[src/rtl/alu_arbiter_pkg.sv]
// Shared definitions for the ALU arbiter: port count, arbitration pointer
// reset value, default widths and the ALU op-code encodings.
package alu_arbiter_pkg;

  localparam int       NUM_PORTS = 2;
  localparam int       XLEN_DEF  = 32;
  localparam int       TAGW_DEF  = 4;
  // Pointer starts at port 1 so that port 0 wins the first contention.
  localparam logic     LAST_RST  = 1'b1;

  typedef enum logic [3:0] {
    ALU_ADD    = 4'd0,
    ALU_SUB    = 4'd1,
    ALU_AND    = 4'd2,
    ALU_OR     = 4'd3,
    ALU_XOR    = 4'd4,
    ALU_SLT    = 4'd5,
    ALU_SLTU   = 4'd6,
    ALU_SLL    = 4'd7,
    ALU_SRL    = 4'd8,
    ALU_SRA    = 4'd9,
    ALU_COPY_B = 4'd10
  } alu_op_e;

endpackage

[src/rtl/alu_arbiter_rsp_slot.sv]
// One-entry response buffer holding an ALU result and its tag.
// A load always wins over a drain, so drain-and-refill keeps valid high.
module alu_rsp_slot
  import alu_arbiter_pkg::*;
#(
  parameter int XLEN = XLEN_DEF,
  parameter int TAGW = TAGW_DEF
) (
  input  logic            clk,
  input  logic            rst_n,
  input  logic            i_load,
  input  logic [XLEN-1:0] i_result,
  input  logic [TAGW-1:0] i_tag,
  input  logic            i_ready,
  output logic            o_valid,
  output logic            o_free,
  output logic [XLEN-1:0] o_result,
  output logic [TAGW-1:0] o_tag
);

  logic            r_valid;
  logic [XLEN-1:0] r_result;
  logic [TAGW-1:0] r_tag;

  // Slot fill/drain; data only changes on a load so it holds under backpressure.
  always_ff @(posedge clk or negedge rst_n) begin
    if (!rst_n) begin
      r_valid  <= 1'b0;
      r_result <= '0;
      r_tag    <= '0;
    end else if (i_load) begin
      r_valid  <= 1'b1;
      r_result <= i_result;
      r_tag    <= i_tag;
    end else if (i_ready) begin
      r_valid  <= 1'b0;
    end
  end

  assign o_free   = !r_valid || i_ready;
  assign o_valid  = r_valid;
  assign o_result = r_result;
  assign o_tag    = r_tag;

endmodule

[src/rtl/alu_arbiter.sv]
// Two-port arbiter sharing one combinational ALU between the core pipeline
// (port 0) and an auxiliary unit (port 1). Results land one cycle later in a
// per-port response slot.
// Build option: define ALU_ARBITER_RR_EN for round-robin arbitration;
// otherwise port 0 has fixed priority on contention.
module alu_arbiter
  import alu_arbiter_pkg::*;
#(
  parameter int XLEN = XLEN_DEF,
  parameter int TAGW = TAGW_DEF
) (
  input  logic            clk,
  input  logic            rst_n,
  input  logic            req0_valid,
  output logic            req0_ready,
  input  logic [3:0]      req0_op,
  input  logic [XLEN-1:0] req0_a,
  input  logic [XLEN-1:0] req0_b,
  input  logic [TAGW-1:0] req0_tag,
  input  logic            req1_valid,
  output logic            req1_ready,
  input  logic [3:0]      req1_op,
  input  logic [XLEN-1:0] req1_a,
  input  logic [XLEN-1:0] req1_b,
  input  logic [TAGW-1:0] req1_tag,
  output logic [3:0]      alu_op,
  output logic [XLEN-1:0] alu_a,
  output logic [XLEN-1:0] alu_b,
  input  logic [XLEN-1:0] alu_result,
  output logic            rsp0_valid,
  input  logic            rsp0_ready,
  output logic [XLEN-1:0] rsp0_result,
  output logic [TAGW-1:0] rsp0_tag,
  output logic            rsp1_valid,
  input  logic            rsp1_ready,
  output logic [XLEN-1:0] rsp1_result,
  output logic [TAGW-1:0] rsp1_tag,
  output logic            busy
);

  logic w_free0, w_free1;
  logic w_elig0, w_elig1;
  logic w_grant0, w_grant1;

  assign w_elig0 = req0_valid && w_free0;
  assign w_elig1 = req1_valid && w_free1;

`ifdef ALU_ARBITER_RR_EN
  logic r_last;

  // Remember the most recently granted port, updated on every grant.
  always_ff @(posedge clk or negedge rst_n) begin
    if (!rst_n) begin
      r_last <= LAST_RST;
    end else if (w_grant0) begin
      r_last <= 1'b0;
    end else if (w_grant1) begin
      r_last <= 1'b1;
    end
  end

  // On contention the port that was not granted last time wins.
  always_comb begin
    w_grant0 = w_elig0 && (!w_elig1 || r_last);
    w_grant1 = w_elig1 && (!w_elig0 || !r_last);
  end
`else
  // Fixed priority: port 0 always wins contention.
  always_comb begin
    w_grant0 = w_elig0;
    w_grant1 = w_elig1 && !w_elig0;
  end
`endif

  assign req0_ready = w_grant0;
  assign req1_ready = w_grant1;

  // Operand mux; idles on port 0's fields when nothing is granted.
  always_comb begin
    alu_op = req0_op;
    alu_a  = req0_a;
    alu_b  = req0_b;
    if (w_grant1) begin
      alu_op = req1_op;
      alu_a  = req1_a;
      alu_b  = req1_b;
    end
  end

  alu_rsp_slot #(.XLEN(XLEN), .TAGW(TAGW)) u_slot0 (
    .clk      (clk),
    .rst_n    (rst_n),
    .i_load   (w_grant0),
    .i_result (alu_result),
    .i_tag    (req0_tag),
    .i_ready  (rsp0_ready),
    .o_valid  (rsp0_valid),
    .o_free   (w_free0),
    .o_result (rsp0_result),
    .o_tag    (rsp0_tag)
  );

  alu_rsp_slot #(.XLEN(XLEN), .TAGW(TAGW)) u_slot1 (
    .clk      (clk),
    .rst_n    (rst_n),
    .i_load   (w_grant1),
    .i_result (alu_result),
    .i_tag    (req1_tag),
    .i_ready  (rsp1_ready),
    .o_valid  (rsp1_valid),
    .o_free   (w_free1),
    .o_result (rsp1_result),
    .o_tag    (rsp1_tag)
  );

  assign busy = rsp0_valid || rsp1_valid || req0_valid || req1_valid;

endmodule

[config.mk]
export PLATFORM = ihp-sg13g2
export DESIGN_NAME = alu_arbiter
export DESIGN_NICKNAME = d
export VERILOG_FILES = /design/src/rtl/alu_arbiter_pkg.sv /design/src/rtl/alu_arbiter_rsp_slot.sv /design/src/rtl/alu_arbiter.sv
export SDC_FILE = /design/constraint.sdc
export NUM_CORES = 1
export LEC_CHECK = 0
export ABC_AREA = 0
export BUFFER_PORTS_ARGS = -buffer_cell sg13g2_buf_1
export CAP_MARGIN = 20
export CORE_ASPECT_RATIO = 0.75
export CORE_MARGIN = 25
export CORE_UTILIZATION = 38
export CTS_CLUSTER_DIAMETER = 50
export DETAILED_ROUTE_END_ITERATION = 12
export HOLD_SLACK_MARGIN = 0.02
export PLACE_DENSITY = 0.79
export SYNTH_ARGS = -nofsm -noshare
export SYNTH_HDL_FRONTEND = slang
export SYNTH_SLANG_ARGS = --single-unit
[constraint.sdc]
create_clock -name clk -period 0.9 [get_ports clk]
set_input_delay 0 -clock clk [delete_from_list [all_inputs] [get_ports clk]]
set_output_delay 0 -clock clk [all_outputs]
set_load 0.005 [all_outputs]
==> summary.md, run 1 <==
| Metric | Value |
|---|---|
| CTS buffer count | `17` |
| Clock Sinks | `74` |
| Post-synthesis cell area | `0.00669 mm2` |
| Worst setup margin | `-408 ps` |
| Grt peak-use layer | `Metal2` |
| Detail Placement HPWL | `19,800 um` |
| DRC viols | `0` |
| Fin cells | `697` |
| Worst rel slew slack | `0.923` |
| Slowest-stage cell, CP | `dfrbpq_2` |
| Tcrit/Tclk final | `1.45` |
| Avg Cell Area, Syn | `28.0 um2` |
| First-pass GRT wire length | `34,800 um` |
| First DRT Iteration DRCs | `211` |
| Critical Path End Type | `output port` |
| Routed WL | `25,600 um` |
| Syn nets | `421` |
| Post-placement cell count | `600` |
| Seq/Total Area, Yosys | `0.542` |
| CTS tree | `done` |
| # IOs | `327` |
| Worst-Margin Slew | `193 ps` |
| FF+latch area | `0.00363 mm2` |
| Pins over their fanout limit | `1` |
| Maximum vdd ir drop | `6320 uV` |
| Shortest period the worst path allows | `1310 ps` |
| Crit path buffers/inverters | `4` |
| Die ar. | `0.0335 mm2` |
| GRT overflow | `0` |
| Mapped Cells | `239` |
| Diode count | `0` |
| Synth Register Bits | `74` |
| Worst endpoint required time | `900 ps` |
| Simple-gate share of the synthesized area | `0.00678` |
| Initial antenna violation count | `0` |
| Nets@finish | `866` |
| Port buffer count | `326` |
| Multi-input gate area | `0.00263 mm2` |
| CP arrival | `1310 ps` |
| Filler Cell Count | `711` |
| CTS max path bufs | `2` |
| Via count | `3,700` |
| Multiplexer share of the synthesized area | `0.381` |
| Synth-to-Final Area Change | `79.8%` |
| PD cells | `959 mW/mm2` |
| Worst skew pair latency | `290 ps` |
| Xor/xnor share of the synthesized area | `0` |
| Setup crit start kind | `flop` |
| Area fraction in compound gates after synthesis | `0.00407` |
| Final Max Tran Viols | `0` |
| Metal2 GRT Util | `0.246` |
| Root Buffer | `buf_8` |
| Largest family of logic cells by synthesized area | `multiplexers` |
| Num rows | `30` |
| Clk slew on worst S/H paths | `30 ps` |
| Outcome | `finished, violations left` |
| All-Layer GR Usage | `0.0970` |
| Power, Total | `11.5 mW` |
| Initial Utilization | `0.387` |
| Routed vias/inst | `5.31` |
| First-pass DRT Iterations | `4` |
| Largest net degree at the start of global routing | `17` |
| Metal3 GRT Util | `0.152` |
| Die Width | `203 um` |
| Yosys cell types | `13` |
| CP peak stage delay | `190 ps` |
| Die Height | `165 um` |
| Worst clock skew | `5.22 ps` |
| Gpl congestion | `0.675` |
| RSZ-0062 raised after global routing | `true` |
| Synth warnings | `1` |
| Worst setup path class | `flop to output port` |
| Hold/Removal Path Class | `input pin to flop` |
| Vias in the first global route | `3,956` |
| Max Cap Viol | `0` |
| Tap cells | `0` |
| Lkg Pwr | `478 nW` |
| DR WL/cell | `36.7 um` |
| Metal4 Resource Use GR | `0.00285` |
| Core area | `0.0173 mm2` |
| F_max | `764 MHz` |
| Crit Path Max Fanout | `8` |
| # setup viols final | `107` |
| Share of cells above drive strength 1 | `0.214` |
| Final Hold Fails | `0` |
| Failing checks | `max-fanout violations, negative setup slack` |
| Crit path cell chain | `nand2b_2 -> a221oi_1 -> buf_2 -> buf_16 -> buf_16 -> mux2_1 -> buf_2` |
| Largest delay share family, worst path | `buffers and inverters` |
| H-tree depth | `4` |
| Final ANT Viol Nets | `0` |
## area by class of cell
cell class,count,share of cell area
Timing Repair Buffer,442,0.408
Sequential cell,74,0.301
Inverter,3,0.00136
Multi-Input combinational cell,146,0.218
Clock buffer,26,0.0677
Clock inverter,6,0.00271
## where the power goes
part / internal, mW / switching [mW]
Combinational: 1.47 / 0.818
Sequential: 5.07 / 0.206
Clock: 2.79 / 1.18
## cell families (layout without fill, tap and decap cells)
group                  count (synthesis)  after routing
multiplexers                         140            140
flip-flops                            74             74
buffers and inverters                 19            477
AND/OR/NAND/NOR                        4              4
AO/OA/AOI/OAI                          2              2
## sequential cells by signal, summed over array words and instances (netlist names)
name	count
u_slot0.o_result	32
u_slot0.o_valid	1
u_slot1.o_result	32
u_slot0.o_tag	4
u_slot1.o_tag	4
u_slot1.o_valid	1
## worst paths after layout
| check | slack (ps) | cells past startpoint | from | to |
|---|---|---|---|---|
| min in group asynchronous | 390 | 2 | rst_n | u_slot1.o_result[11] |
| worst max register to register | -290 | 8 | u_slot0.o_valid | u_slot1.o_result[9] |
| worst min register to register | 320 | 1 | u_slot1.o_tag[3] | u_slot1.o_tag[3] |
| worst min-delay path | 210 | 6 | req1_valid | u_slot1.o_tag[1] |
| worst max-delay path | -410 | 7 | u_slot0.o_valid | alu_b[18] |
| max in group asynchronous | 190 | 4 | rst_n | u_slot0.o_result[28] |
## cell usage after synthesis
| cell type | number | area (um2) |
|---|---|---|
| mux2_1 | 134 | 2430 |
| dfrbpq_1 | 74 | 3630 |
| buf_8 | 7 | 165 |
| mux2_2 | 6 | 120 |
| buf_16 | 5 | 227 |
| buf_2 | 4 | 36.3 |
| inv_1 | 3 | 16.3 |
| a21o_1 | 1 | 12.7 |
| a221oi_1 | 1 | 14.5 |
| nand2_1 | 1 | 7.26 |
| nand2b_1 | 1 | 9.07 |
| nand2b_2 | 1 | 14.5 |
| or4_1 | 1 | 14.5 |
## worst reg2reg max path, delay by kind of cell, from the launching register on
family                 cells  stage delay [ps]
flip-flops                 1              190
buffers and inverters      5              500
AND/OR/NAND/NOR            1               50
AO/OA/AOI/OAI              1              180
multiplexers               1              160
## cells in the final DEF, fill, tap and decap left out, types with 3 or more instances in the layout
| master | n |
|---|---|
| mux2_2 | 6 |
| buf_1 | 284 |
| buf_2 | 72 |
| dfrbpq_1 | 73 |
| mux2_1 | 134 |
| dlygate4sd3_1 | 44 |
| buf_4 | 3 |
| buf_16 | 33 |
| inv_1 | 9 |
| buf_8 | 32 |
## routing by layer
metal / vias up / wire [um]
Metal1: 1846 / -
Metal2: 1779 / 14000
Metal3: 75 / 11100
Metal4: 0 / 484
Metal5: - / 0
## through the flow
step	setup TNS, ps	setup slack (ps)	hold WS, ps	util	area, um2
finish	-35110	-408	206	0.695	12000
global route	-46480	-519	210	0.695	12000
CTS	-35910	-441	20.6	0.676	11700
detailed placement	-14960	-200	190	0.543	9410
global placement	-8570	-112	190	0.543	9410
floorplan	-1040	-47.1	65.7	-	6700
## repair_timing
action                                  CTS  global route
setup buffers                            16             7
gates resized for setup                  92            40
pin swaps                                 2             0
endpoints found under the hold margin    73             3
hold buffers                             42             2
cloned                                    0             0
endpoints found under the setup margin  121           127
No activity file was read; power rests on OpenSTA's default activity.
==> run 2, diff against run 1 <==
--- a/config.mk
+++ b/config.mk
@@ -6,7 +6,7 @@
 export NUM_CORES = 1
 export LEC_CHECK = 0
 export ABC_AREA = 0
-export BUFFER_PORTS_ARGS = -buffer_cell sg13g2_buf_1
+export BUFFER_PORTS_ARGS = -buffer_cell sg13g2_buf_4
 export CAP_MARGIN = 20
 export CORE_ASPECT_RATIO = 0.75
 export CORE_MARGIN = 25
==> summary.md, run 2 (same netlist as run 1, synthesis figures left out) <==
| Metric | Value |
|---|---|
| Setup crit start kind | `flop` |
| Hold/Removal Path Class | `input pin to flop` |
| Crit path cell chain | `nand2b_2 -> a221oi_1 -> buf_2 -> buf_8 -> buf_16 -> mux2_1 -> buf_4` |
| PD cells | `868 mW/mm2 (-9.4%)` |
| Detail Placement HPWL | `21,300 um (+7.5%)` |
| Commonest cells after routing, fill and taps aside | `buf_4 (327), mux2_1 (134), dfrbpq_1 (73)` |
| Sw Share | `0.184 (-0.00728)` |
| Metal2 Routed Length | `15,100 um (+8.1%)` |
| DR WL/cell | `40.6 um (+10%)` |
| GRT overflow | `0 (unchanged)` |
| Share of cells above drive strength 1 | `0.586 (+0.372)` |
| Routed vias/inst | `5.26 (-0.91%)` |
| Max Cap Viol | `0 (unchanged)` |
| Outcome | `finished, violations left` |
| Shortest period the worst path allows | `1270 ps (-34.6 ps)` |
| Die Width | `203 um (unchanged)` |
| Critical Path End Type | `output port` |
| Final ANT Viol Nets | `0 (unchanged)` |
| Register share of total power | `0.440 (-0.018)` |
| Worst setup margin | `-374 ps (+34.6 ps)` |
| Port buffer count | `326 (unchanged)` |
| Tcrit/Tclk final | `1.42 (-0.0385)` |
| Largest delay share family, worst path | `buffers and inverters` |
| Core area | `0.0173 mm2 (unchanged)` |
| Synth-to-Final Area Change | `107%` |
| Clock power frac | `0.316 (-0.028)` |
| CP arrival | `1270 ps (-40 ps)` |
| Power, Total | `12.1 mW (+4.5%)` |
| Pre-CTS WS | `-162 ps (+38.5 ps)` |
| H-tree depth | `4 (unchanged)` |
| Metal3 Wirelength | `12,100 um (+8.9%)` |
| Filler Cell Count | `574 (-19%)` |
| Crit Path Max Fanout | `8 (unchanged)` |
| Internal | `9.84 mW (+5.5%)` |
| Final Hold Fails | `0 (unchanged)` |
| Via count | `3,556 (-3.9%)` |
| Crit path buffers/inverters | `4 (unchanged)` |
| Metal4 wire length | `167 um (-65%)` |
| Fin cells | `676 (-3.0%)` |
| Comb pwr share | `0.245 (+0.047)` |
| Worst endpoint required time | `900 ps (about the same)` |
| Nets@finish | `854 (-1.4%)` |
| F_max | `785 MHz (+2.7%)` |
| First DRT Iteration DRCs | `213 (+0.95%)` |
| All-Layer GR Usage | `0.104 (+0.00697)` |
| Worst-Margin Slew | `226 ps (+33.4 ps)` |
| Final Max Tran Viols | `0 (unchanged)` |
| Worst rel slew slack | `0.910 (-0.0133)` |
| Clock Sinks | `74 (unchanged)` |
| Routed WL | `27,400 um (+7.1%)` |
| Top Metal Used | `Metal4` |
| Root Buffer | `buf_8` |
| Pins over their fanout limit | `1 (unchanged)` |
| Gpl congestion | `0.678 (+0.46%)` |
| CTS max path bufs | `2 (unchanged)` |
| Post-Route Utilization | `0.802 (+0.107)` |
| Maximum vdd ir drop | `26,000 uV (+310%)` |
| CP peak stage delay | `180 ps (about the same)` |
| Num rows | `30 (unchanged)` |
| # setup viols final | `136 (+27%)` |
| Largest net degree at the start of global routing | `17 (unchanged)` |
| Vias in the first global route | `4,091 (+3.4%)` |
| Most common cell after layout, fill and taps aside | `buf_4` |
| First-pass GRT wire length | `37,000 um (+6.5%)` |
| Die ar. | `0.0335 mm2 (unchanged)` |
| Die Height | `165 um (unchanged)` |
| P_sw | `2.22 mW (+0.54%)` |
| First-pass DRT Iterations | `4 (unchanged)` |
| Lkg Pwr | `419 nW (-12%)` |
| DRC viols | `0 (unchanged)` |
| RSZ-0062 raised after global routing | `true` |
| Diode count | `0 (unchanged)` |
| Worst setup path class | `flop to output port` |
| Clk slew on worst S/H paths | `30 ps (about the same)` |
| Initial Utilization | `0.387 (unchanged)` |
| Failing checks | `max-fanout violations, negative setup slack` |
| Slowest-stage cell, CP | `dfrbpq_2` |
| Worst skew pair latency | `290 ps (about the same)` |
| Post-placement cell count | `593 (-1.2%)` |
| # IOs | `327 (unchanged)` |
| Initial antenna violation count | `0 (unchanged)` |
| Worst clock skew | `6.80 ps (+1.58 ps)` |
| CTS buffer count | `17 (unchanged)` |
| CTS tree | `done` |
| Tap cells | `0 (unchanged)` |
run 2: worst paths after layout:
path                                            from                    to  slack, ps  cells after the start
worst max-delay path                 u_slot0.o_valid             alu_a[19]       -370                      7
worst min-delay path                      rsp0_ready       u_slot0.o_valid         90                      5
worst max register to register       u_slot0.o_valid  u_slot1.o_result[15]       -300                      9
worst min register to register  u_slot0.o_result[24]  u_slot0.o_result[24]        320                      1
max in group asynchronous                      rst_n       u_slot1.o_valid        260                      4
min in group asynchronous                      rst_n  u_slot1.o_result[30]        300                      2
run 2: power by group through the flow:
| stage | Clock (mW) | Sequential, mW | Combinational [mW] |
|---|---|---|---|
| after floorplan | 0 | 5.27 | 0.828 |
| after global placement | 0 | 5.30 | 2.53 |
| after detailed placement | 0 | 5.31 | 2.57 |
| after CTS | 3.84 | 5.29 | 2.88 |
| after global routing | 3.99 | 5.35 | 3.11 |
| final | 3.80 | 5.30 | 2.95 |
run 2: final cells by class:
type	instances	area [um2]	share of cell area
multi-input combinational	146	2620	0.189
timing repair buffer	430	6830	0.492
clock inverter	6	32.7	0.00235
clock buffer	17	749	0.0540
inverter	3	16.3	0.00118
sequential	74	3630	0.261
run 2: metal layers:
layer,global-route usage,vias up
Metal1,-,1809
Metal2,0.258,1715
Metal5,0,-
Metal3,0.169,32
Metal4,0,0
run 2: worst min-delay path, stage by stage:
cell,delay (ps)
buf_4,60
nand2b_2,80
buf_1,60
buf_1,80
nand2b_1,60
run 2: metrics by stage:
stage	hold WS (ps)	instance area (um2)	setup TNS, ps
3_3_place_gp	179	11700	-9930
5_1_grt	110	13900	-45950
6_report	86.9	13900	-32460
3_5_place_dp	183	11700	-11740
4_1_cts	82.0	13700	-33900
2_1_floorplan	65.7	6700	-1040
run 2: what timing repair did:
item,4_1_cts,5_1_grt
hold endpoints to repair,83,0
gates resized for setup,35,16
pin swaps,1,1
gates cloned,0,0
setup endpoints to repair,108,144
hold buffers,43,0
setup buffers,15,5
==> run 3, diff against run 2 <==
--- a/config.mk
+++ b/config.mk
@@ -14,7 +14,7 @@
 export CTS_CLUSTER_DIAMETER = 50
 export DETAILED_ROUTE_END_ITERATION = 12
 export HOLD_SLACK_MARGIN = 0.02
-export PLACE_DENSITY = 0.79
+export PLACE_DENSITY = 0.83
 export SYNTH_ARGS = -nofsm -noshare
 export SYNTH_HDL_FRONTEND = slang
 export SYNTH_SLANG_ARGS = --single-unit
==> summary.md, run 3 (same netlist as run 1, synthesis figures left out) <==
| Metric | Value |
|---|---|
| Final Hold Fails | `0 (unchanged)` |
| Detail Placement HPWL | `21,400 um (+0.33%)` |
| Tcrit/Tclk final | `1.50 (+0.0838)` |
| Worst clock skew | `6.87 ps (+0.0685 ps)` |
| First DRT Iteration DRCs | `181 (-15%)` |
| Worst skew pair latency | `300 ps (about the same)` |
| CTS tree | `done` |
| Metal3 GRT Util | `0.169 (-0.000407)` |
| Synth-to-Final Area Change | `107%` |
| Gpl congestion | `0.657 (-3.0%)` |
| Final hold slack | `36.1 ps (-50.7 ps)` |
| Metal2 GRT Util | `0.259 (+0.00149)` |
| Final ANT Viol Nets | `0 (unchanged)` |
| F_max | `741 MHz (-5.6%)` |
| Power, Total | `12.0 mW (-0.28%)` |
| Share of cells above drive strength 1 | `0.586 (about the same)` |
| Clk slew on worst S/H paths | `30 ps (about the same)` |
| Post-placement cell count | `594 (+0.17%)` |
| PD cells | `869 mW/mm2 (about the same)` |
| Num rows | `30 (unchanged)` |
| CP peak stage delay | `200 ps (+20 ps)` |
| Diode count | `0 (unchanged)` |
| Vias in the first global route | `4,093 (+0.049%)` |
| Post-DP Area | `0.0117 mm2 (-0.29%)` |
| # setup viols final | `121 (-11%)` |
| Failing checks | `max-fanout violations, negative setup slack` |
| Setup TNS | `-36,930 ps (-4470 ps)` |
| Hold/Removal Path Class | `input pin to flop` |
| CP arrival | `1350 ps (+80 ps)` |
| Metal4 Resource Use GR | `0.000813 (+0.000813)` |
| First-pass GRT wire length | `36,800 um (-0.51%)` |
| Grt peak-use layer | `Metal2` |
| Largest delay share family, worst path | `buffers and inverters` |
| Die Width | `203 um (unchanged)` |
| RSZ-0062 raised after global routing | `true` |
| Port buffer count | `326 (unchanged)` |
| All-Layer GR Usage | `0.104 (+0.000379)` |
| Tap cells | `0 (unchanged)` |
| GRT overflow | `0 (unchanged)` |
| DRC viols | `0 (unchanged)` |
| Most common cell on crit path | `buf_16` |
| Commonest cells after routing, fill and taps aside | `buf_4 (326), mux2_1 (133), dfrbpq_1 (73)` |
| Worst setup path class | `flop to output port` |
| Initial Utilization | `0.387 (unchanged)` |
| Fin cells | `678 (+0.30%)` |
| Outcome | `finished, violations left` |
| CTS buffer count | `17 (unchanged)` |
| # IOs | `327 (unchanged)` |
| DR WL/cell | `39.7 um (-2.0%)` |
| Die Height | `165 um (unchanged)` |
| Slowest-stage cell, CP | `mux2_2` |
| Multi-input gate area | `0.00263 mm2 (+0.21%)` |
| FF+latch area | `0.00363 mm2 (unchanged)` |
| Worst endpoint required time | `900 ps (about the same)` |
| Post-Route Utilization | `0.799 (-0.00304)` |
| Via count | `3,512 (-1.2%)` |
| Largest net degree at the start of global routing | `17 (unchanged)` |
| Pre-CTS WS | `-195 ps (-33.2 ps)` |
| Core area | `0.0173 mm2 (unchanged)` |
| Shortest period the worst path allows | `1350 ps (+75.5 ps)` |
| Lkg Pwr | `418 nW (about the same)` |
| Worst rel slew slack | `0.910 (about the same)` |
| H-tree depth | `4 (unchanged)` |
| Initial antenna violation count | `0 (unchanged)` |
| Final Cell Area | `0.0138 mm2 (-0.38%)` |
| Final Max Tran Viols | `0 (unchanged)` |
| Setup crit start kind | `flop` |
| Worst-Margin Slew | `225 ps (-1.10 ps)` |
| Critical Path End Type | `output port` |
| Clock Sinks | `74 (unchanged)` |
| Maximum vdd ir drop | `14,100 uV (-46%)` |
| Most common cell after layout, fill and taps aside | `buf_4` |
| First-pass DRT Iterations | `4 (unchanged)` |
| Root Buffer | `buf_8` |
| CTS max path bufs | `2 (unchanged)` |
| Nets@finish | `856 (+0.23%)` |
| Filler Cell Count | `582 (+1.4%)` |
| Crit path cell chain | `nand2b_2 -> a221oi_1 -> buf_4 -> buf_16 -> buf_16 -> mux2_2 -> buf_8` |
| Pins over their fanout limit | `1 (unchanged)` |
| Crit path buffers/inverters | `4 (unchanged)` |
| Max Cap Viol | `0 (unchanged)` |
| Die ar. | `0.0335 mm2 (unchanged)` |
| Worst setup margin | `-449 ps (-75.5 ps)` |
| Routed vias/inst | `5.18 (-1.5%)` |
| Crit Path Max Fanout | `8 (unchanged)` |
| Routed WL | `26,900 um (-1.7%)` |
## run 3: repair_timing
action	4_1_cts	5_1_grt
endpoints found under the setup margin	126	143
endpoints found under the hold margin	83	0
setup buffers	12	20
gates resized for setup	28	22
hold buffers	43	0
pin swaps	1	2
## run 3: worst paths after layout
check	slack, ps	endpoint	startpoint	cells after the start
setup / recovery	-450	alu_a[21]	u_slot0.o_valid	7
hold / removal	40	u_slot0.o_valid	rsp0_ready	4
setup reg to reg	-330	u_slot1.o_result[29]	u_slot0.o_valid	8
hold reg to reg	320	u_slot0.o_tag[2]	u_slot0.o_tag[2]	1
max in group asynchronous	190	u_slot1.o_result[4]	rst_n	4
min in group asynchronous	320	u_slot0.o_result[16]	rst_n	2
## run 3: final cells by class
type                            instances  area share
Clock buffer                           17      0.0542
Clock inverter                          6     0.00236
Inverter                                3     0.00118
Multi-Input combinational cell        146       0.190
Sequential cell                        74       0.262
Timing Repair Buffer                  432       0.490
## run 3: metal layers
metal	up-vias	wire length (um)
Metal1	1805	-
Metal2	1683	14900
Metal3	24	11900
Metal4	0	132
Metal5	-	0
## run 3: report_power, final
part / internal [mW] / switching [mW] / total, mW
Combinational: 2.07 / 0.856 / 2.93
Sequential: 5.08 / 0.229 / 5.30
Clock: 2.68 / 1.11 / 3.79
## run 3: tightest hold or removal path: cells and delay by family
kind / cells / cell delay (ps)
AND/OR/NAND/NOR: 2 / 140
buffers and inverters: 2 / 160
